**src/rtl/key_array_debounce.sv**
```systemverilog
// key_array_debounce: N-channel key front end (sync, symmetric debounce, press/release/long pulses).
// Optional auto-repeat is compiled in when the KEY_REPEAT_EN macro is defined.
module key_array_debounce #(
   parameter int NUM_KEYS     = 4,
   parameter int ACTIVE_LOW   = 1,
   parameter int DEBOUNCE_CNT = 540000,
   parameter int LONG_CNT     = 27000000,
   parameter int REPEAT_CNT   = 5400000
) (
   input  logic                sys_clk,
   input  logic                rst_in,
   input  logic [NUM_KEYS-1:0] key_raw,
   output logic [NUM_KEYS-1:0] key_state,
   output logic [NUM_KEYS-1:0] key_press,
   output logic [NUM_KEYS-1:0] key_release,
   output logic [NUM_KEYS-1:0] key_long,
   output logic [NUM_KEYS-1:0] key_repeat,
   output logic                key_any_press
);

   localparam logic            REL_LVL   = (ACTIVE_LOW != 0);
   localparam int              DW        = $clog2(DEBOUNCE_CNT);
   localparam int              HW        = $clog2(LONG_CNT + 1);
   localparam logic [DW-1:0]   DEB_LAST  = DW'(DEBOUNCE_CNT - 1);
   localparam logic [HW-1:0]   HOLD_LAST = HW'(LONG_CNT - 1);
   localparam logic [HW-1:0]   HOLD_MAX  = HW'(LONG_CNT);

   if (NUM_KEYS < 1 || NUM_KEYS > 16 || DEBOUNCE_CNT < 2 || LONG_CNT < 2 || REPEAT_CNT < 1)
   begin : g_param_check
      $error("key_array_debounce: parameter out of range");
   end

   logic [NUM_KEYS-1:0] sync1;
   logic [NUM_KEYS-1:0] sync2;
   logic [NUM_KEYS-1:0] lvl;
   logic [NUM_KEYS-1:0] press_nxt;

   // Sync flops reset to the released level so leaving reset never looks like an edge.
   always_ff @(posedge sys_clk or negedge rst_in) begin
      if (!rst_in) begin
         sync1 <= {NUM_KEYS{REL_LVL}};
         sync2 <= {NUM_KEYS{REL_LVL}};
      end else begin
         sync1 <= key_raw;
         sync2 <= sync1;
      end
   end

   assign lvl = sync2 ^ {NUM_KEYS{REL_LVL}};

   for (genvar i = 0; i < NUM_KEYS; i++) begin : g_key
      logic [DW-1:0] deb_cnt;
      logic [HW-1:0] hold_cnt;
      logic          state_q;
      logic          press_q;
      logic          release_q;
      logic          long_q;
      logic          differ;
      logic          accept;
      logic          releasing;
      logic          long_fire;

      assign differ       = lvl[i] ^ state_q;
      assign accept       = differ && (deb_cnt == DEB_LAST);
      assign releasing    = accept && !lvl[i];
      assign press_nxt[i] = accept && lvl[i];
      // A long press landing on the release edge is dropped: no pulse beside a released level.
      assign long_fire    = state_q && !releasing && (hold_cnt == HOLD_LAST);

      always_ff @(posedge sys_clk or negedge rst_in) begin
         if (!rst_in) begin
            deb_cnt   <= '0;
            hold_cnt  <= '0;
            state_q   <= 1'b0;
            press_q   <= 1'b0;
            release_q <= 1'b0;
            long_q    <= 1'b0;
         end else begin
            if (!differ) begin
               deb_cnt <= '0;
            end else if (accept) begin
               deb_cnt <= '0;
               state_q <= lvl[i];
            end else begin
               deb_cnt <= deb_cnt + 1'b1;
            end

            press_q   <= press_nxt[i];
            release_q <= releasing;
            long_q    <= long_fire;

            if (!state_q) begin
               hold_cnt <= '0;
            end else if (hold_cnt != HOLD_MAX) begin
               hold_cnt <= hold_cnt + 1'b1;
            end
         end
      end

      assign key_state[i]   = state_q;
      assign key_press[i]   = press_q;
      assign key_release[i] = release_q;
      assign key_long[i]    = long_q;

`ifdef KEY_REPEAT_EN
      localparam int            RW       = (REPEAT_CNT > 1) ? $clog2(REPEAT_CNT) : 1;
      localparam logic [RW-1:0] REP_LAST = RW'(REPEAT_CNT - 1);

      logic [RW-1:0] rep_cnt;
      logic          rep_q;

      // Repeat phase starts at the long-press cycle; hold_cnt saturated marks "past long press".
      always_ff @(posedge sys_clk or negedge rst_in) begin
         if (!rst_in) begin
            rep_cnt <= '0;
            rep_q   <= 1'b0;
         end else begin
            rep_q <= 1'b0;
            if (!state_q || releasing || long_fire) begin
               rep_cnt <= '0;
            end else if (hold_cnt == HOLD_MAX) begin
               if (rep_cnt == REP_LAST) begin
                  rep_cnt <= '0;
                  rep_q   <= 1'b1;
               end else begin
                  rep_cnt <= rep_cnt + 1'b1;
               end
            end
         end
      end

      assign key_repeat[i] = rep_q;
`else
      assign key_repeat[i] = 1'b0;
`endif
   end

   always_ff @(posedge sys_clk or negedge rst_in) begin
      if (!rst_in) begin
         key_any_press <= 1'b0;
      end else begin
         key_any_press <= |press_nxt;
      end
   end

endmodule

```
**config.mk**
```make
export PLATFORM = asap7
export DESIGN_NAME = key_array_debounce
export DESIGN_NICKNAME = d
export VERILOG_FILES = /design/src/rtl/key_array_debounce.sv
export SDC_FILE = /design/constraint.sdc
export NUM_CORES = 1
export LEC_CHECK = 0
export ABC_AREA = 1
export BUFFER_PORTS_ARGS = -buffer_cell BUFx2_ASAP7_75t_R
export CAP_MARGIN = 20
export CORE_MARGIN = 3
export CORE_UTILIZATION = 45
export CORNER = BC
export DETAILED_ROUTE_END_ITERATION = 12
export SYNTH_ARGS = -nofsm -noshare
export SYNTH_HDL_FRONTEND = slang
export SYNTH_SLANG_ARGS = --single-unit
```
**constraint.sdc**
```tcl
# times in ps, capacitances in fF
create_clock -name sys_clk -period 540 [get_ports sys_clk]
set_input_delay 162 -clock sys_clk [delete_from_list [all_inputs] [get_ports sys_clk]]
set_output_delay 162 -clock sys_clk [all_outputs]
set_load 1 [all_outputs]
```
**asap7_excerpts/config.mk**
```make
# Some lines of asap7/config.mk
# The design's config.mk overrides what is set with ?=.
export DONT_USE_CELLS          = *x1p*_ASAP7* *xp*_ASAP7*
export DONT_USE_CELLS          += SDF* ICG*
export IO_PLACER_H             ?= M4
export IO_PLACER_V             ?= M5
export PLACE_DENSITY ?= 0.60
export MIN_ROUTING_LAYER       ?= M2
export MIN_CLK_ROUTING_LAYER   ?= M4
export MAX_ROUTING_LAYER       ?= M7
```
**asap7_excerpts/tech.lef**
```lef
# Some lines of asap7/lef/asap7_tech_1x_201209.lef
LAYER M1
  TYPE ROUTING ;
  DIRECTION VERTICAL ;
  PITCH 0.036 ;
  WIDTH 0.018 ;
END M1
LAYER M2
  TYPE ROUTING ;
  DIRECTION HORIZONTAL ;
  WIDTH 0.018 ;
  PITCH 0.045 0.036 ;
END M2
LAYER M3
  TYPE ROUTING ;
  DIRECTION VERTICAL ;
  PITCH 0.036 ;
  WIDTH 0.018 ;
END M3
LAYER M4
  TYPE ROUTING ;
  DIRECTION HORIZONTAL ;
  PITCH 0.048 ;
  WIDTH 0.024 ;
END M4
LAYER M5
  TYPE ROUTING ;
  DIRECTION VERTICAL ;
  PITCH 0.048 ;
  WIDTH 0.024 ;
END M5
LAYER M6
  TYPE ROUTING ;
  DIRECTION HORIZONTAL ;
  PITCH 0.064 ;
  WIDTH 0.032 ;
END M6
LAYER M7
  TYPE ROUTING ;
  DIRECTION VERTICAL ;
  PITCH 0.064 ;
  WIDTH 0.032 ;
  TYPE ROUTING ;
  DIRECTION VERTICAL ;
END M7
# Some lines of asap7/lef/asap7sc7p5t_28_R_1x_220121a.lef
SITE asap7sc7p5t
  CLASS CORE ;
  SIZE 0.054 BY 0.270 ;
END asap7sc7p5t
```
**asap7_excerpts/setRC.tcl**
```tcl
# Some lines of asap7/setRC.tcl
# kohm/um and fF/um, for estimates until the routed wires are extracted.
set_layer_rc -layer M2 -resistance 4.62311E-02 -capacitance 1.84542E-01
set_layer_rc -layer M3 -resistance 3.63251E-02 -capacitance 1.53955E-01
set_layer_rc -layer M4 -resistance 2.03083E-02 -capacitance 1.89434E-01
set_layer_rc -layer M5 -resistance 1.93005E-02 -capacitance 1.71593E-01
set_layer_rc -layer M6 -resistance 1.18619E-02 -capacitance 1.76146E-01
set_layer_rc -layer M7 -resistance 1.25311E-02 -capacitance 1.47030E-01
set_wire_rc -signal -resistance 3.23151E-02 -capacitance 1.73323E-01
set_wire_rc -clock -resistance 5.13971E-02 -capacitance 1.44549E-01
```
**asap7_excerpts/cells.lib**
```liberty
/* Excerpt of the cell library that the flow read, with its values unchanged. Cells: for some kinds
   of gate, the type with the most instances after synthesis of the first run. Some cells of the
   worst setup path after synthesis of the first run are included. Delay tables are given for some
   arcs of that path, cut to the rows and columns near its slews and loads. The other tables are
   samples, cut to their first index points. Units and nominal conditions, the same in each file,
   are given once. Everything else is left out. */
/* asap7/lib/NLDM/asap7sc7p5t_INVBUF_RVT_FF_nldm_220122.lib.gz */
library (asap7sc7p5t_INVBUF_RVT_FF_nldm_211120) {
  delay_model : table_lookup;
  capacitive_load_unit (1,ff);
  leakage_power_unit : "1pW";
  time_unit : "1ps";
  voltage_unit : "1V";
  nom_temperature : 0;
  nom_voltage : 0.77;
  operating_conditions (PVT_0P77V_0C) {
    process : 1;
    temperature : 0;
    voltage : 0.77;
  }
  lu_table_template (delay_template_7x7_x1) {
    variable_1 : input_net_transition;
    variable_2 : total_output_net_capacitance;
  }
  cell (BUFx2_ASAP7_75t_R) {
    area : 0.0729;
    pin (Y) {
      direction : output;
      function : "A";
      timing () {
        related_pin : "A";
        timing_sense : positive_unate;
        timing_type : combinational;
        cell_rise (delay_template_7x7_x1) {
          index_1 ("10, 20, 40, 80");
          index_2 ("1.44, 2.88, 5.76, 11.52, 23.04");
          values ( \
            "14.375, 16.6819, 20.7855, 28.5441, 43.7948", \
            "17.1077, 19.4002, 23.4934, 31.2509, 46.5124", \
            "20.8177, 23.184, 27.2907, 35.1222, 50.3904", \
            "25.6039, 28.1015, 32.3042, 40.0777, 55.4388" \
          );
        }
        cell_fall (delay_template_7x7_x1) {
          index_1 ("20, 40, 80");
          index_2 ("5.76, 11.52");
          values ( \
            "24.1683, 31.066", \
            "29.1814, 36.1697", \
            "36.0939, 43.2757" \
          );
        }
      }
    }
    pin (A) {
      direction : input;
      capacitance : 0.577042;
    }
  }
  cell (INVx1_ASAP7_75t_R) {
    area : 0.04374;
    leakage_power () {
      value : 32.6162;
    }
    pin (Y) {
      direction : output;
      function : "!A";
    }
    pin (A) {
      direction : input;
      capacitance : 0.683716;
    }
  }
  cell (INVx2_ASAP7_75t_R) {
    area : 0.05832;
    pin (Y) {
      direction : output;
      function : "!A";
      timing () {
        related_pin : "A";
        timing_sense : negative_unate;
        timing_type : combinational;
        cell_rise (delay_template_7x7_x1) {
          index_1 ("20, 40");
          index_2 ("5.76, 11.52");
          values ( \
            "15.8389, 23.4689", \
            "21.1601, 30.3434" \
          );
        }
      }
    }
    pin (A) {
      direction : input;
      capacitance : 1.32045;
    }
  }
}
/* asap7/lib/NLDM/asap7sc7p5t_SIMPLE_RVT_FF_nldm_211120.lib.gz */
library (asap7sc7p5t_SIMPLE_RVT_FF_nldm_250407) {
  cell (NAND2x1_ASAP7_75t_R) {
    area : 0.08748;
    cell_leakage_power : 73.0228;
    leakage_power () {
      value : 73.0228;
    }
    pin (Y) {
      direction : output;
      function : "(!A) + (!B)";
    }
    pin (A) {
      direction : input;
      capacitance : 1.07898;
    }
    pin (B) {
      direction : input;
      capacitance : 1.08055;
    }
  }
}
/* asap7/lib/NLDM/asap7sc7p5t_SEQ_RVT_FF_nldm_220123.lib */
library (asap7sc7p5t_SEQ_RVT_FF_nldm_220123) {
  lu_table_template (delay_template_7x7) {
    variable_1 : input_net_transition;
    variable_2 : total_output_net_capacitance;
  }
  power_lut_template (passive_power_template_7x1) {
    variable_1 : input_transition_time;
  }
  cell (DFFASRHQNx1_ASAP7_75t_R) {
    area : 0.37908;
    leakage_power () {
      value : 190.671;
    }
    pin (QN) {
      direction : output;
      function : "IQN";
      timing () {
        related_pin : "CLK";
        timing_sense : non_unate;
        timing_type : rising_edge;
        cell_fall (delay_template_7x7) {
          index_1 ("5, 10");
          index_2 ("0.72, 1.44, 2.88, 5.76");
          values ( \
            "36.5224, 40.4407, 46.7566, 56.3899", \
            "38.0546, 41.9779, 48.2945, 57.9249" \
          );
        }
      }
    }
    pin (CLK) {
      direction : input;
      capacitance : 0.503152;
      internal_power () {
        when : "(!D * !RESETN * !SETN * !QN)";
        rise_power (passive_power_template_7x1) {
          index_1 ("5, 10, 20");
          values ( \
            "0.3345, 0.32966, 0.324972" \
          );
        }
      }
    }
    pin (D) {
      direction : input;
      capacitance : 0.623429;
    }
    pin (RESETN) {
      direction : input;
      capacitance : 0.802909;
    }
    pin (SETN) {
      direction : input;
      capacitance : 1.16446;
    }
    ff (IQN,IQNN) {
      clear : "!SETN";
      clocked_on : "CLK";
      next_state : "!D";
      preset : "!RESETN";
    }
  }
}
```
# Word level (Yosys, flattened, before mapping)
# Cells that the tools add are included.
# op_classes
addsub	8
n_eq_ne	16
muxes	16
n_bitwise	5
reduce_logical	33
# op_table
operator	n
$mux 25	8
$mux 20	8
$add 25x1->25 const B	4
$eq 25x25->1 const B	4
$ne 25x25->1 const B	4
$add 20x1->20 const B	4
$eq 20x20->1 const B	4
$logic_and 1x1->1	20
$logic_not 1->1	8
$ne 2x1->1 const B	4
$reduce_and 2->1	4
$not 4->4	1
$reduce_or 4->1	1
$xor 1x1->1	4
# totals
register_bits	205
in_bits	6
output_inout_bits	21
wordCells	105

# Depth between registers and ports, before layout
# Gate-level depths: netlist of the first run.
# logic_depth
word_depth	7
mapped_depth	9
depth_no_buf	9

# Least setup slack after synthesis of the first run
# No wires, ideal clock.
# synth_path
path_kind	register to output
startpoint	register g_key[2].state_q
endpoint	output key_state[2]
arrival_ps	137.6
required_time_ps	378.0
slack_ps	240.4
path_stages_with_launch	5
path_buffers	3
cell_sequence	DFFASRHQNx1 -> BUFx2 -> INVx2 -> BUFx2 -> BUFx2
# synth_lines
item	line	rtl
from (decl)	54	logic state_q;
from (signal assigned)	83	state_q <= lvl[i];
to (decl)	13	output logic [NUM_KEYS-1:0] key_state,
# No word-level cell between the ends.

# Final worst setup path of the first run
# layout_path
startpoint	register g_key[0].state_q
endpoint	output key_state[0]
# layout_lines
item	line
from (decl)	54
from (signal assigned)	83
# No word-level cell between the ends.

# The excerpt's cells in the synthesized netlist of the first run
# synth_cells_by_type
cell	n	total_area_um2
DFFASRHQNx1	205	77.711
INVx1	183	8.004
NAND2x1	182	15.921
BUFx2	34	2.479
INVx2	7	0.408
types not in the excerpt (30)	665	68.701
all cells	1276	173.225

# Slew, load and delay along the worst setup path after synthesis of the first run
# No wires, ideal clock.
# synth_path_start
path_kind	register to output
launch_clk_at_ps	0.0
# synth_arcs
cell	pins	edge_in_out	input_slew_ps	load_cap_fF	cell_delay_ps
DFFASRHQNx1	CLK->QN	rise->fall	0.0	1.66	39.9
BUFx2	A->Y	fall->fall	20.2	9.75	29.0
INVx2	A->Y	fall->rise	27.0	10.89	25.0
BUFx2	A->Y	rise->rise	36.6	6.09	27.1
BUFx2	A->Y	rise->rise	21.6	1.00	16.7
# synth_path_end
arrival_ps	137.6
required_time_ps	378.0
slack_ps	240.4

==> out/results.tsv, run 1 <==
metric	value	unit
maximum vdd ir drop	0.00224	V
Die X	25.6	µm
min cycle time layout	430	ps
Die ar.	656	µm²
crit path kind	reg2out	
PwrDens	4560	nW/µm²
vias post-DR	10800	
CP required	378	ps
post-CTS sizing	0	
io pins	27	
Synthesis Warnings	1	
RSZ-0062 raised after global routing	false	
Rows	71	
fin. max-slew vios	0	
Num CTS Buffers	26	
root buffer cell	BUFx4	
WL final	2850	µm
Psw	0.242	mW
share of post-route cells with drive strength above 1	0.133	
routability cong.	0.563	
vias in the first global route	10100	
CTS tree	done	
post-synthesis async set-or-reset flop share	1.00	
Filler Cell Count	2017	
final non-filler cell area	192	µm²
Synth area leader	DFFASRHQNx1	
share of the synthesized area in the top cell type	0.449	
Distinct cells, synth	35	
ANT nets after route	0	
Longest Clk Path Bufs	3	
Clock Latency Late Sink	76	ps
number of max-cap violations	0	
Clock Power Share	0.579	
chip height	25.6	µm
Yosys reg bits	205	
final setup fails	0	
R2R depth	5	
hold crit path type	reg2reg	
Final Hold Vio Count	0	
diode count	0	
synthesized instance count	1276	
Final #Nets	1508	
drc violations	0	
mean routed wirelength per cell	1.72	µm
Initial Utilization	0.462	
largest net degree at the start of global routing	72	
CTS H-tree lvls	1	
Sink Count	205	
Crit. End Element	primary output	
Hold-fix buffers, CTS	0	
Critical Path AT	268	ps
Post-CTS Setup Inserts	0	
initial DRC count	206	
setup_tns	0	ps
synth cell count leaders	205 x DFFASRHQNx1, 183 x INVx1, 182 x NAND2x1	
GRT Util Overall	0.0524	
crit-path max FO	19	
number of port buffers	22	
measured slew at the worst slew-check pin	191	ps
core area	375	µm²
status	completed	
leak pwr	83.0	nW
count leader, synth	DFFASRHQNx1	
relative slew slack	0.402	
cell count of the worst hold path	1	
Clock Skews	8.05	ps
Synth Flop Type	DFFASRHQNx1	
dpl hpwl	2090	µm
first-pass GRT wire length	4760	µm
Seq pwr share	0.372	
synthesized area	173	µm²
DRT Pass-1 Iters	4	
Max Fclk	2330	MHz
Worst Setup Start Kind	register	
syn_area_per_cell	0.136	µm²
Remaining Overflow, GRT	0	
Internal Power	0.636	mW
Layout area overhead	11.1	%
sequential fraction of the synthesis area	0.449	
Post-Place Cell Area	186	µm²
Synth area leaders	DFFASRHQNx1 45%, NAND2x1 9.2%, NOR2x1 8.9%	
Tcrit/Tclk final	0.796	
clk slew on worst S/H paths	11	ps
power share of the combinational group	0.050	
DR vias/cell	6.51	
Sw Share	0.276	
[kinds of logic after synthesis]
family                    after synthesis  synth area share
xor gates and xnor gates               17            0.0158
and+or+nand+nor                       667             0.372
buffers and inverters                 228            0.0654
AOI/OAI and AO/OA                     157            0.0974
other                                   2          0.000505
DFF                                   205             0.449
[path summary, 6_finish.rpt]
kind | from | slack, ps | end
min in group asynchronous | rst_in | 105 | g_key[2].deb_cnt[7]
worst max register to register | g_key[0].state_q | 291 | g_key[0].long_q
worst min-delay path | sync1[1] | 30 | sync2[1]
worst min register to register | sync1[1] | 30 | sync2[1]
max in group asynchronous | rst_in | 312 | g_key[1].deb_cnt[16]
worst max-delay path | g_key[0].state_q | 110 | key_state[0]
[metrics by stage]
step | std cells | worst slack, ps | util | power, mW | hold slack, ps
floorplan | 1483 | 240 | - | 0.362 | 30.8
global placement | 1616 | 192 | 0.496 | 0.377 | 31.0
detailed placement | 1616 | 189 | 0.496 | 0.377 | 31.4
CTS | 1658 | 105 | 0.513 | 0.887 | 30.4
global route | 1658 | 92.1 | 0.513 | 0.911 | 31.9
finish | 1658 | 110 | 0.513 | 0.878 | 30.0
[registers in the layout (all words and copies together) (netlist names)]
name / count
key_any_press: 1
sync2: 4
g_key.long_q: 4
g_key.hold_cnt: 100
g_key.release_q: 4
sync1: 4
g_key.press_q: 4
g_key.deb_cnt: 80
g_key.state_q: 4
[routing by layer]
layer  track usage  vias up  routed length [µm]
M6               0        0                   0
M7               0        -                   0
M4          0.0120       52                 173
M5          0.0100        0                  68
M1               -     4277                   -
M3           0.104      336                1390
M2           0.129     6129                1220
[worst max-delay path, stage by stage (launching register included)]
cell,delay [ps]
DFFASRHQNx1,81
INVx1,78
BUFx2,28
[layout by cell type (no fill, tap or decap), types with 2 or more instances in the layout]
cell type and n:
AND2x2 40, AND3x1 137, AND4x1 16, AO21x1 38, AOI21x1 58, BUFx2 28, BUFx3 5, BUFx4 4
BUFx8 30, DFFASRHQNx1 205, INVx1 183, INVx2 7, NAND2x1 182, NAND2x2 14, NAND3x1 33, NOR2x1 177
NOR2x2 14, NOR3x1 15, OA21x2 27, OAI21x1 33, OR2x2 10, OR3x1 6, OR4x1 17, OR5x1 2
TIEHIx1 205, TIELOx1 4, XNOR2x2 4, XOR2x2 12
[layout make-up]
cell class	instances	area, µm²	area share
Tap cell	142	4.14	0.0215
Timing Repair Buffer	28	2.22	0.0115
Clock inverter	1	0.0729	0.000379
Clock buffer	41	6.50	0.0338
Tie cell	209	9.14	0.0475
Inverter	191	8.50	0.0442
Sequential cell	205	77.7	0.404
Multi-Input combinational cell	841	84.1	0.437
[power groups by stage]
stage	Combinational (mW)	Sequential [mW]	Clock [mW]
2_1_floorplan	0.0292	0.333	0
3_3_place_gp	0.0435	0.333	0
3_5_place_dp	0.0436	0.334	0
4_1_cts	0.0437	0.326	0.517
5_1_grt	0.0474	0.326	0.538
6_report	0.0437	0.326	0.508
Note: power is estimated with default switching activity, not from simulation.
==> run 2, diff against run 1 <==
--- a/config.mk
+++ b/config.mk
@@ -5,7 +5,7 @@
 export SDC_FILE = /design/constraint.sdc
 export NUM_CORES = 1
 export LEC_CHECK = 0
-export ABC_AREA = 1
+export ABC_AREA = 0
 export BUFFER_PORTS_ARGS = -buffer_cell BUFx2_ASAP7_75t_R
 export CAP_MARGIN = 20
 export CORE_MARGIN = 3
==> constraint.sdc (replaced) <==
# times in ps, capacitances in fF
create_clock -name sys_clk -period 440 [get_ports sys_clk]
set_input_delay 132 -clock sys_clk [delete_from_list [all_inputs] [get_ports sys_clk]]
set_output_delay 132 -clock sys_clk [all_outputs]
set_load 1 [all_outputs]
==> run 2 against run 1 <==
Register-to-register slack got worse by 110 ps. Critical path depth increased by 1. Routed wire length decreased by 18%. Worst hold slack got worse by 4.1 ps. Synthesized cell count decreased by 27%. Die area decreased by 12%. Synthesized area decreased by 16%. Non-clock buffer count increased by 3. Critical endpoint is now key_state[3].
==> out/results.tsv, run 2 <==
metric	value	unit
Hold-fix buffers, CTS	0	
fin. max-slew vios	0	
DR vias/cell	6.90	
syn_area_per_cell	0.157	µm²
Synth area leader	DFFASRHQNx1	
Post-Place Cell Area	157	µm²
largest net degree at the start of global routing	53	
CTS tree	done	
setup_tns	0	ps
PwrDens	6450	nW/µm²
share of the synthesized area in the top cell type	0.535	
Synth area leaders	DFFASRHQNx1 53%, AND3x1 6.9%, NAND2x1 4.8%	
Synth Flop Type	DFFASRHQNx1	
Post-Place Setup Slack	186	ps
number of max-cap violations	0	
number of port buffers	22	
synthesized instance count	928	
final non-filler cell area	163	µm²
Final WS setup	119	ps
dpl hpwl	1590	µm
share of post-route cells with drive strength above 1	0.186	
Most flops, register	g_key.hold_cnt	
crit-path max FO	26	
io pins	27	
Hold Crit Start	sync1[2]	
crit path kind	reg2out	
first-pass GRT wire length	3920	µm
r2r startpoint	g_key[1].hold_cnt[0]	
diode count	0	
commonest non-fill, non-tap cells in the layout	205 x DFFASRHQNx1, 205 x TIEHIx1, 115 x AND3x1	
core area	315	µm²
Longest Clk Path Bufs	3	
Sink Count	205	
CTS H-tree lvls	1	
Distinct cells, synth	34	
routability cong.	0.520	
Num CTS Buffers	25	
maximum vdd ir drop	0.00267	V
status	completed	
max FFs per register	100	
Clock Skews	6.50	ps
post-CTS sizing	0	
sequential fraction of the synthesis area	0.535	
Worst Setup Start Kind	register	
synthesized area	145	µm²
Die X	24.0	µm
Clock Latency Late Sink	75	ps
WL final	2330	µm
Filler Cell Count	1685	
Remaining Overflow, GRT	0	
hold crit path type	reg2reg	
vias in the first global route	8255	
min cycle time layout	322	ps
Max Fclk	3110	MHz
fin util	0.519	
Initial Utilization	0.462	
clk slew on worst S/H paths	12	ps
initial DRC count	202	
chip height	24.0	µm
count leader, synth	DFFASRHQNx1	
CP startpoint	g_key[3].state_q	
top flop regs	g_key.hold_cnt: 100 flops, g_key.deb_cnt: 80 flops	
relative slew slack	0.614	
DRT Pass-1 Iters	4	
Die ar.	575	µm²
drc violations	0	
mean routed wirelength per cell	1.80	µm
final setup fails	0	
Crit. End Element	primary output	
ANT nets after route	0	
GRT Util Overall	0.0483	
Final Hold Vio Count	0	
leak pwr	69.7	nW
measured slew at the worst slew-check pin	123	ps
CP required	308	ps
Post-CTS Setup Inserts	0	
post-synthesis async set-or-reset flop share	1.00	
Tcrit/Tclk final	0.731	
Rows	65	
root buffer cell	BUFx4	
Critical Path AT	190	ps
RSZ-0062 raised after global routing	false	
Yosys reg bits	205	
synth cell count leaders	205 x DFFASRHQNx1, 115 x AND3x1, 79 x NAND2x1	
vias post-DR	8913	
Layout area overhead	12.5	%
Synthesis Warnings	1	
Final #Nets	1150	
[run 2: cell types whose count changed in the layout (fill, tap and decap cells not counted), moves of 15 or more]
cell     before  now
NAND3x1      33    0
INVx1       183   68
OR4x1        17   44
OA21x2       27    4
NOR2x1      177   29
AO21x1       38    6
OAI21x1      33   48
OR2x2        10   35
AOI21x1      58   19
AND3x1      137  115
OR3x1         6   68
NAND2x1     182   79
[run 2: power breakdown]
part / switching [mW] / total [mW] / internal [mW]
combinational: 0.0387 / 0.0499 / 0.0112
clock: 0.248 / 0.601 / 0.354
sequential: 0.00606 / 0.402 / 0.396
total: 0.293 / 1.05 / 0.761
[run 2: path summary, 6_finish.rpt]
path | endpoint | slack (ps) | cells after the start
worst max-delay path | key_state[3] | 119 | 3
worst min-delay path | sync2[2] | 26 | 1
worst max register to register | g_key[1].hold_cnt[18] | 180 | 5
worst min register to register | sync2[2] | 26 | 1
max in group asynchronous | sync1[1] | 270 | 2
min in group asynchronous | g_key[2].hold_cnt[21] | 68 | 1
[run 2: logic make-up after synthesis]
group | count (synthesis) | share of synthesized area
and+or+nand+nor | 475 | 0.303
DFF | 205 | 0.535
buffers and inverters | 117 | 0.0461
AOI/OAI and AO/OA | 91 | 0.0734
xor gates and xnor gates | 38 | 0.0419
other | 2 | 0.000602
[run 2: critical path, cell delays in order, from the launching register on]
cell and delay [ps]:
DFFASRHQNx1 51, INVx1 10, BUFx3 27, BUFx2 22
[run 2: metrics by stage]
| stage | hold WS (ps) | total power [mW] | instances |
|---|---|---|---|
| floorplan | 30.8 | 0.443 | 1135 |
| global placement | 31.0 | 0.461 | 1247 |
| detailed placement | 31.4 | 0.461 | 1247 |
| CTS | 26.5 | 1.06 | 1291 |
| global route | 28.7 | 1.09 | 1291 |
| finish | 25.9 | 1.05 | 1291 |
[run 2: routing by layer]
metal,track usage,vias up,wire (µm)
M6,0,0,0
M4,0.0124,43,148
M2,0.121,5143,1020
M1,-,3427,-
M5,0.0109,0,69
M7,0,-,0
M3,0.0910,300,1090
[run 2: cell type report]
cell class                 instances  area, µm²  area share
clock buffer                      43       6.25      0.0383
clock inverter                     1     0.0729    0.000446
inverter                          68       2.97      0.0182
multi-input combinational        604       60.8       0.372
sequential                       205       77.7       0.476
tap                              130       3.79      0.0232
tie                              209       9.14      0.0559
timing repair buffer              31       2.65      0.0162
==> run 3, diff against run 2 <==
--- a/config.mk
+++ b/config.mk
@@ -12,6 +12,7 @@
 export CORE_UTILIZATION = 45
 export CORNER = BC
 export DETAILED_ROUTE_END_ITERATION = 12
+export PLACE_DENSITY = 0.65
 export SYNTH_ARGS = -nofsm -noshare
 export SYNTH_HDL_FRONTEND = slang
 export SYNTH_SLANG_ARGS = --single-unit
==> constraint.sdc (replaced) <==
# times in ps, capacitances in fF
create_clock -name sys_clk -period 275 [get_ports sys_clk]
set_input_delay 82.5 -clock sys_clk [delete_from_list [all_inputs] [get_ports sys_clk]]
set_output_delay 82.5 -clock sys_clk [all_outputs]
set_load 1 [all_outputs]
==> run 3 against run 2 <==
Combinational power is 59% higher. Power up 72%. Worst hold slack got worse by 18 ps. First-iteration DRC count grew 35%. Sequential power grew 60%. Critical path type unchanged.
==> out/results.tsv, run 3 (synthesis gave the netlist of run 2 again) <==
metric	value	unit
status	completed	
Clock Skews	6.97	ps
Rows	65	
Critical Path AT	169	ps
R2R depth	5	
largest net degree at the start of global routing	38	
Worst Setup Start Kind	register	
Hold-fix buffers, CTS	0	
crit path kind	reg2out	
root buffer cell	BUFx4	
Seq pwr share	0.355	
top flop regs	g_key.hold_cnt: 100 flops, g_key.deb_cnt: 80 flops	
number of max-cap violations	0	
Most flops, register	g_key.hold_cnt	
Hold Crit Start	key_raw[2]	
ANT nets after route	0	
io pins	27	
dpl hpwl	1640	µm
share of post-route cells with drive strength above 1	0.196	
Storage cell area	77.7	µm²
cell count of the worst hold path	1	
wire length on M2	985	µm
Clock Power Share	0.601	
routing usage on M4	0.0125	
Num CTS Buffers	25	
Psw	0.483	mW
first-pass GRT wire length	3890	µm
GR Layer Usage M3	0.0910	
Final #Nets	1161	
M2 GRT Util	0.118	
GRT Util Overall	0.0475	
measured slew at the worst slew-check pin	86.4	ps
clk slew on worst S/H paths	13	ps
chip height	24.0	µm
Die X	24.0	µm
end of the worst register-to-register path	g_key[3].hold_cnt[21]	
Max Fclk	3970	MHz
leak pwr	72.3	nW
wire length on M3	1090	µm
Die ar.	575	µm²
max FFs per register	100	
DRT Pass-1 Iters	4	
diode count	0	
grt peak-use layer	M2	
drc violations	0	
initial DRC count	273	
WL final	2310	µm
Crit. End Element	primary output	
RSZ-0062 raised after global routing	false	
placed cells	1258	
CTS tree	done	
setup_tns	0	ps
hold crit path type	in2reg	
Remaining Overflow, GRT	0	
fin. max-slew vios	0	
core area	315	µm²
relative slew slack	0.730	
Layout area overhead	13.8	%
maximum vdd ir drop	0.00348	V
Initial Utilization	0.462	
final setup fails	0	
Longest Clk Path Bufs	3	
vias post-DR	9039	
Clock Latency Late Sink	73	ps
non-filler cells, final	1304	
CP required	193	ps
Internal Power	1.33	mW
Filler Cell Count	1670	
routability cong.	0.530	
Final Hold Vio Count	0	
DR WL M4	168	µm
vias in the first global route	8265	
mean routed wirelength per cell	1.77	µm
internal reg-to-reg setup slack	28	ps
number of port buffers	22	
DR vias/cell	6.93	
Sw Share	0.267	
PwrDens	11000	nW/µm²
r2r startpoint	g_key[3].hold_cnt[0]	
power share of the combinational group	0.044	
crit-path max FO	8	
commonest non-fill, non-tap cells in the layout	205 x DFFASRHQNx1, 205 x TIEHIx1, 115 x AND3x1	
Tcrit/Tclk final	0.915	
min cycle time layout	252	ps
Sink Count	205	
multi-input logic area	60.8	µm²
Hold Path End	sync1[2]	
CTS H-tree lvls	1	
-- run 3: changes by cell type in the layout (fill, tap and decap cells not counted) --
cell    delta
INVx3      +3
BUFx3     +13
BUFx2      -7
INVx2      +1
BUFx12     +5
INVx1      -1
BUFx8      +1
BUFx6f     -2
-- run 3: worst max-delay path by stage --
stage                                     from               endpoint  slack [ps]
final                         g_key[2].state_q           key_state[2]          23
after global routing          g_key[2].state_q           key_state[2]          13
after CTS                     g_key[0].state_q           key_state[0]           6
after detailed placement  g_key[3].hold_cnt[0]  g_key[3].hold_cnt[21]          32
after global placement    g_key[3].hold_cnt[0]  g_key[3].hold_cnt[21]          36
after floorplan           g_key[0].hold_cnt[0]  g_key[0].hold_cnt[13]          33
-- run 3: layout make-up --
type / count / area share
flip-flops and latches: 205 / 0.470
tie cells: 209 / 0.0553
clock buffers: 42 / 0.0429
repair buffers: 42 / 0.0212
inverters: 68 / 0.0181
multi-input cells: 604 / 0.368
clock inverters: 4 / 0.00176
well taps: 130 / 0.0229
-- run 3: per-layer routing --
| layer | up-vias | share of wire |
|---|---|---|
| M1 | 3451 | - |
| M3 | 309 | 0.47 |
| M6 | 0 | 0 |
| M7 | - | 0 |
| M5 | 0 | 0.029 |
| M2 | 5231 | 0.43 |
| M4 | 48 | 0.073 |
-- run 3: critical path, stage by stage (launching register included) --
cell         delay (ps)
DFFASRHQNx1          45
BUFx3                23
INVx1                11
BUFx2                15
-- run 3: repair_timing --
action | in CTS | in global routing
endpoints found under the setup margin | 0 | 1
endpoints found under the hold margin | 0 | 0
setup buffers | 0 | 0
resized for setup | 0 | 1
-- run 3: metrics by stage --
step                       util  total power [mW]  hold slack [ps]  cell area (µm²)  setup slack (ps)
final                     0.525              1.81             8.15              165              23.3
after global placement    0.502             0.737             30.8              158              35.6
after floorplan               -             0.708             30.8              154              33.4
after CTS                 0.525              1.83             5.52              165              6.06
after global routing      0.525              1.87             2.50              165              13.4
after detailed placement  0.502             0.737             31.2              158              32.2
-- run 3: power by group through the flow --
stage / registers (mW) / logic, mW / clock network, mW
3_5_place_dp: 0.658 / 0.0790 / 0
4_1_cts: 0.643 / 0.0792 / 1.10
6_report: 0.643 / 0.0795 / 1.09
2_1_floorplan: 0.657 / 0.0510 / 0
3_3_place_gp: 0.658 / 0.0788 / 0
5_1_grt: 0.643 / 0.0865 / 1.14
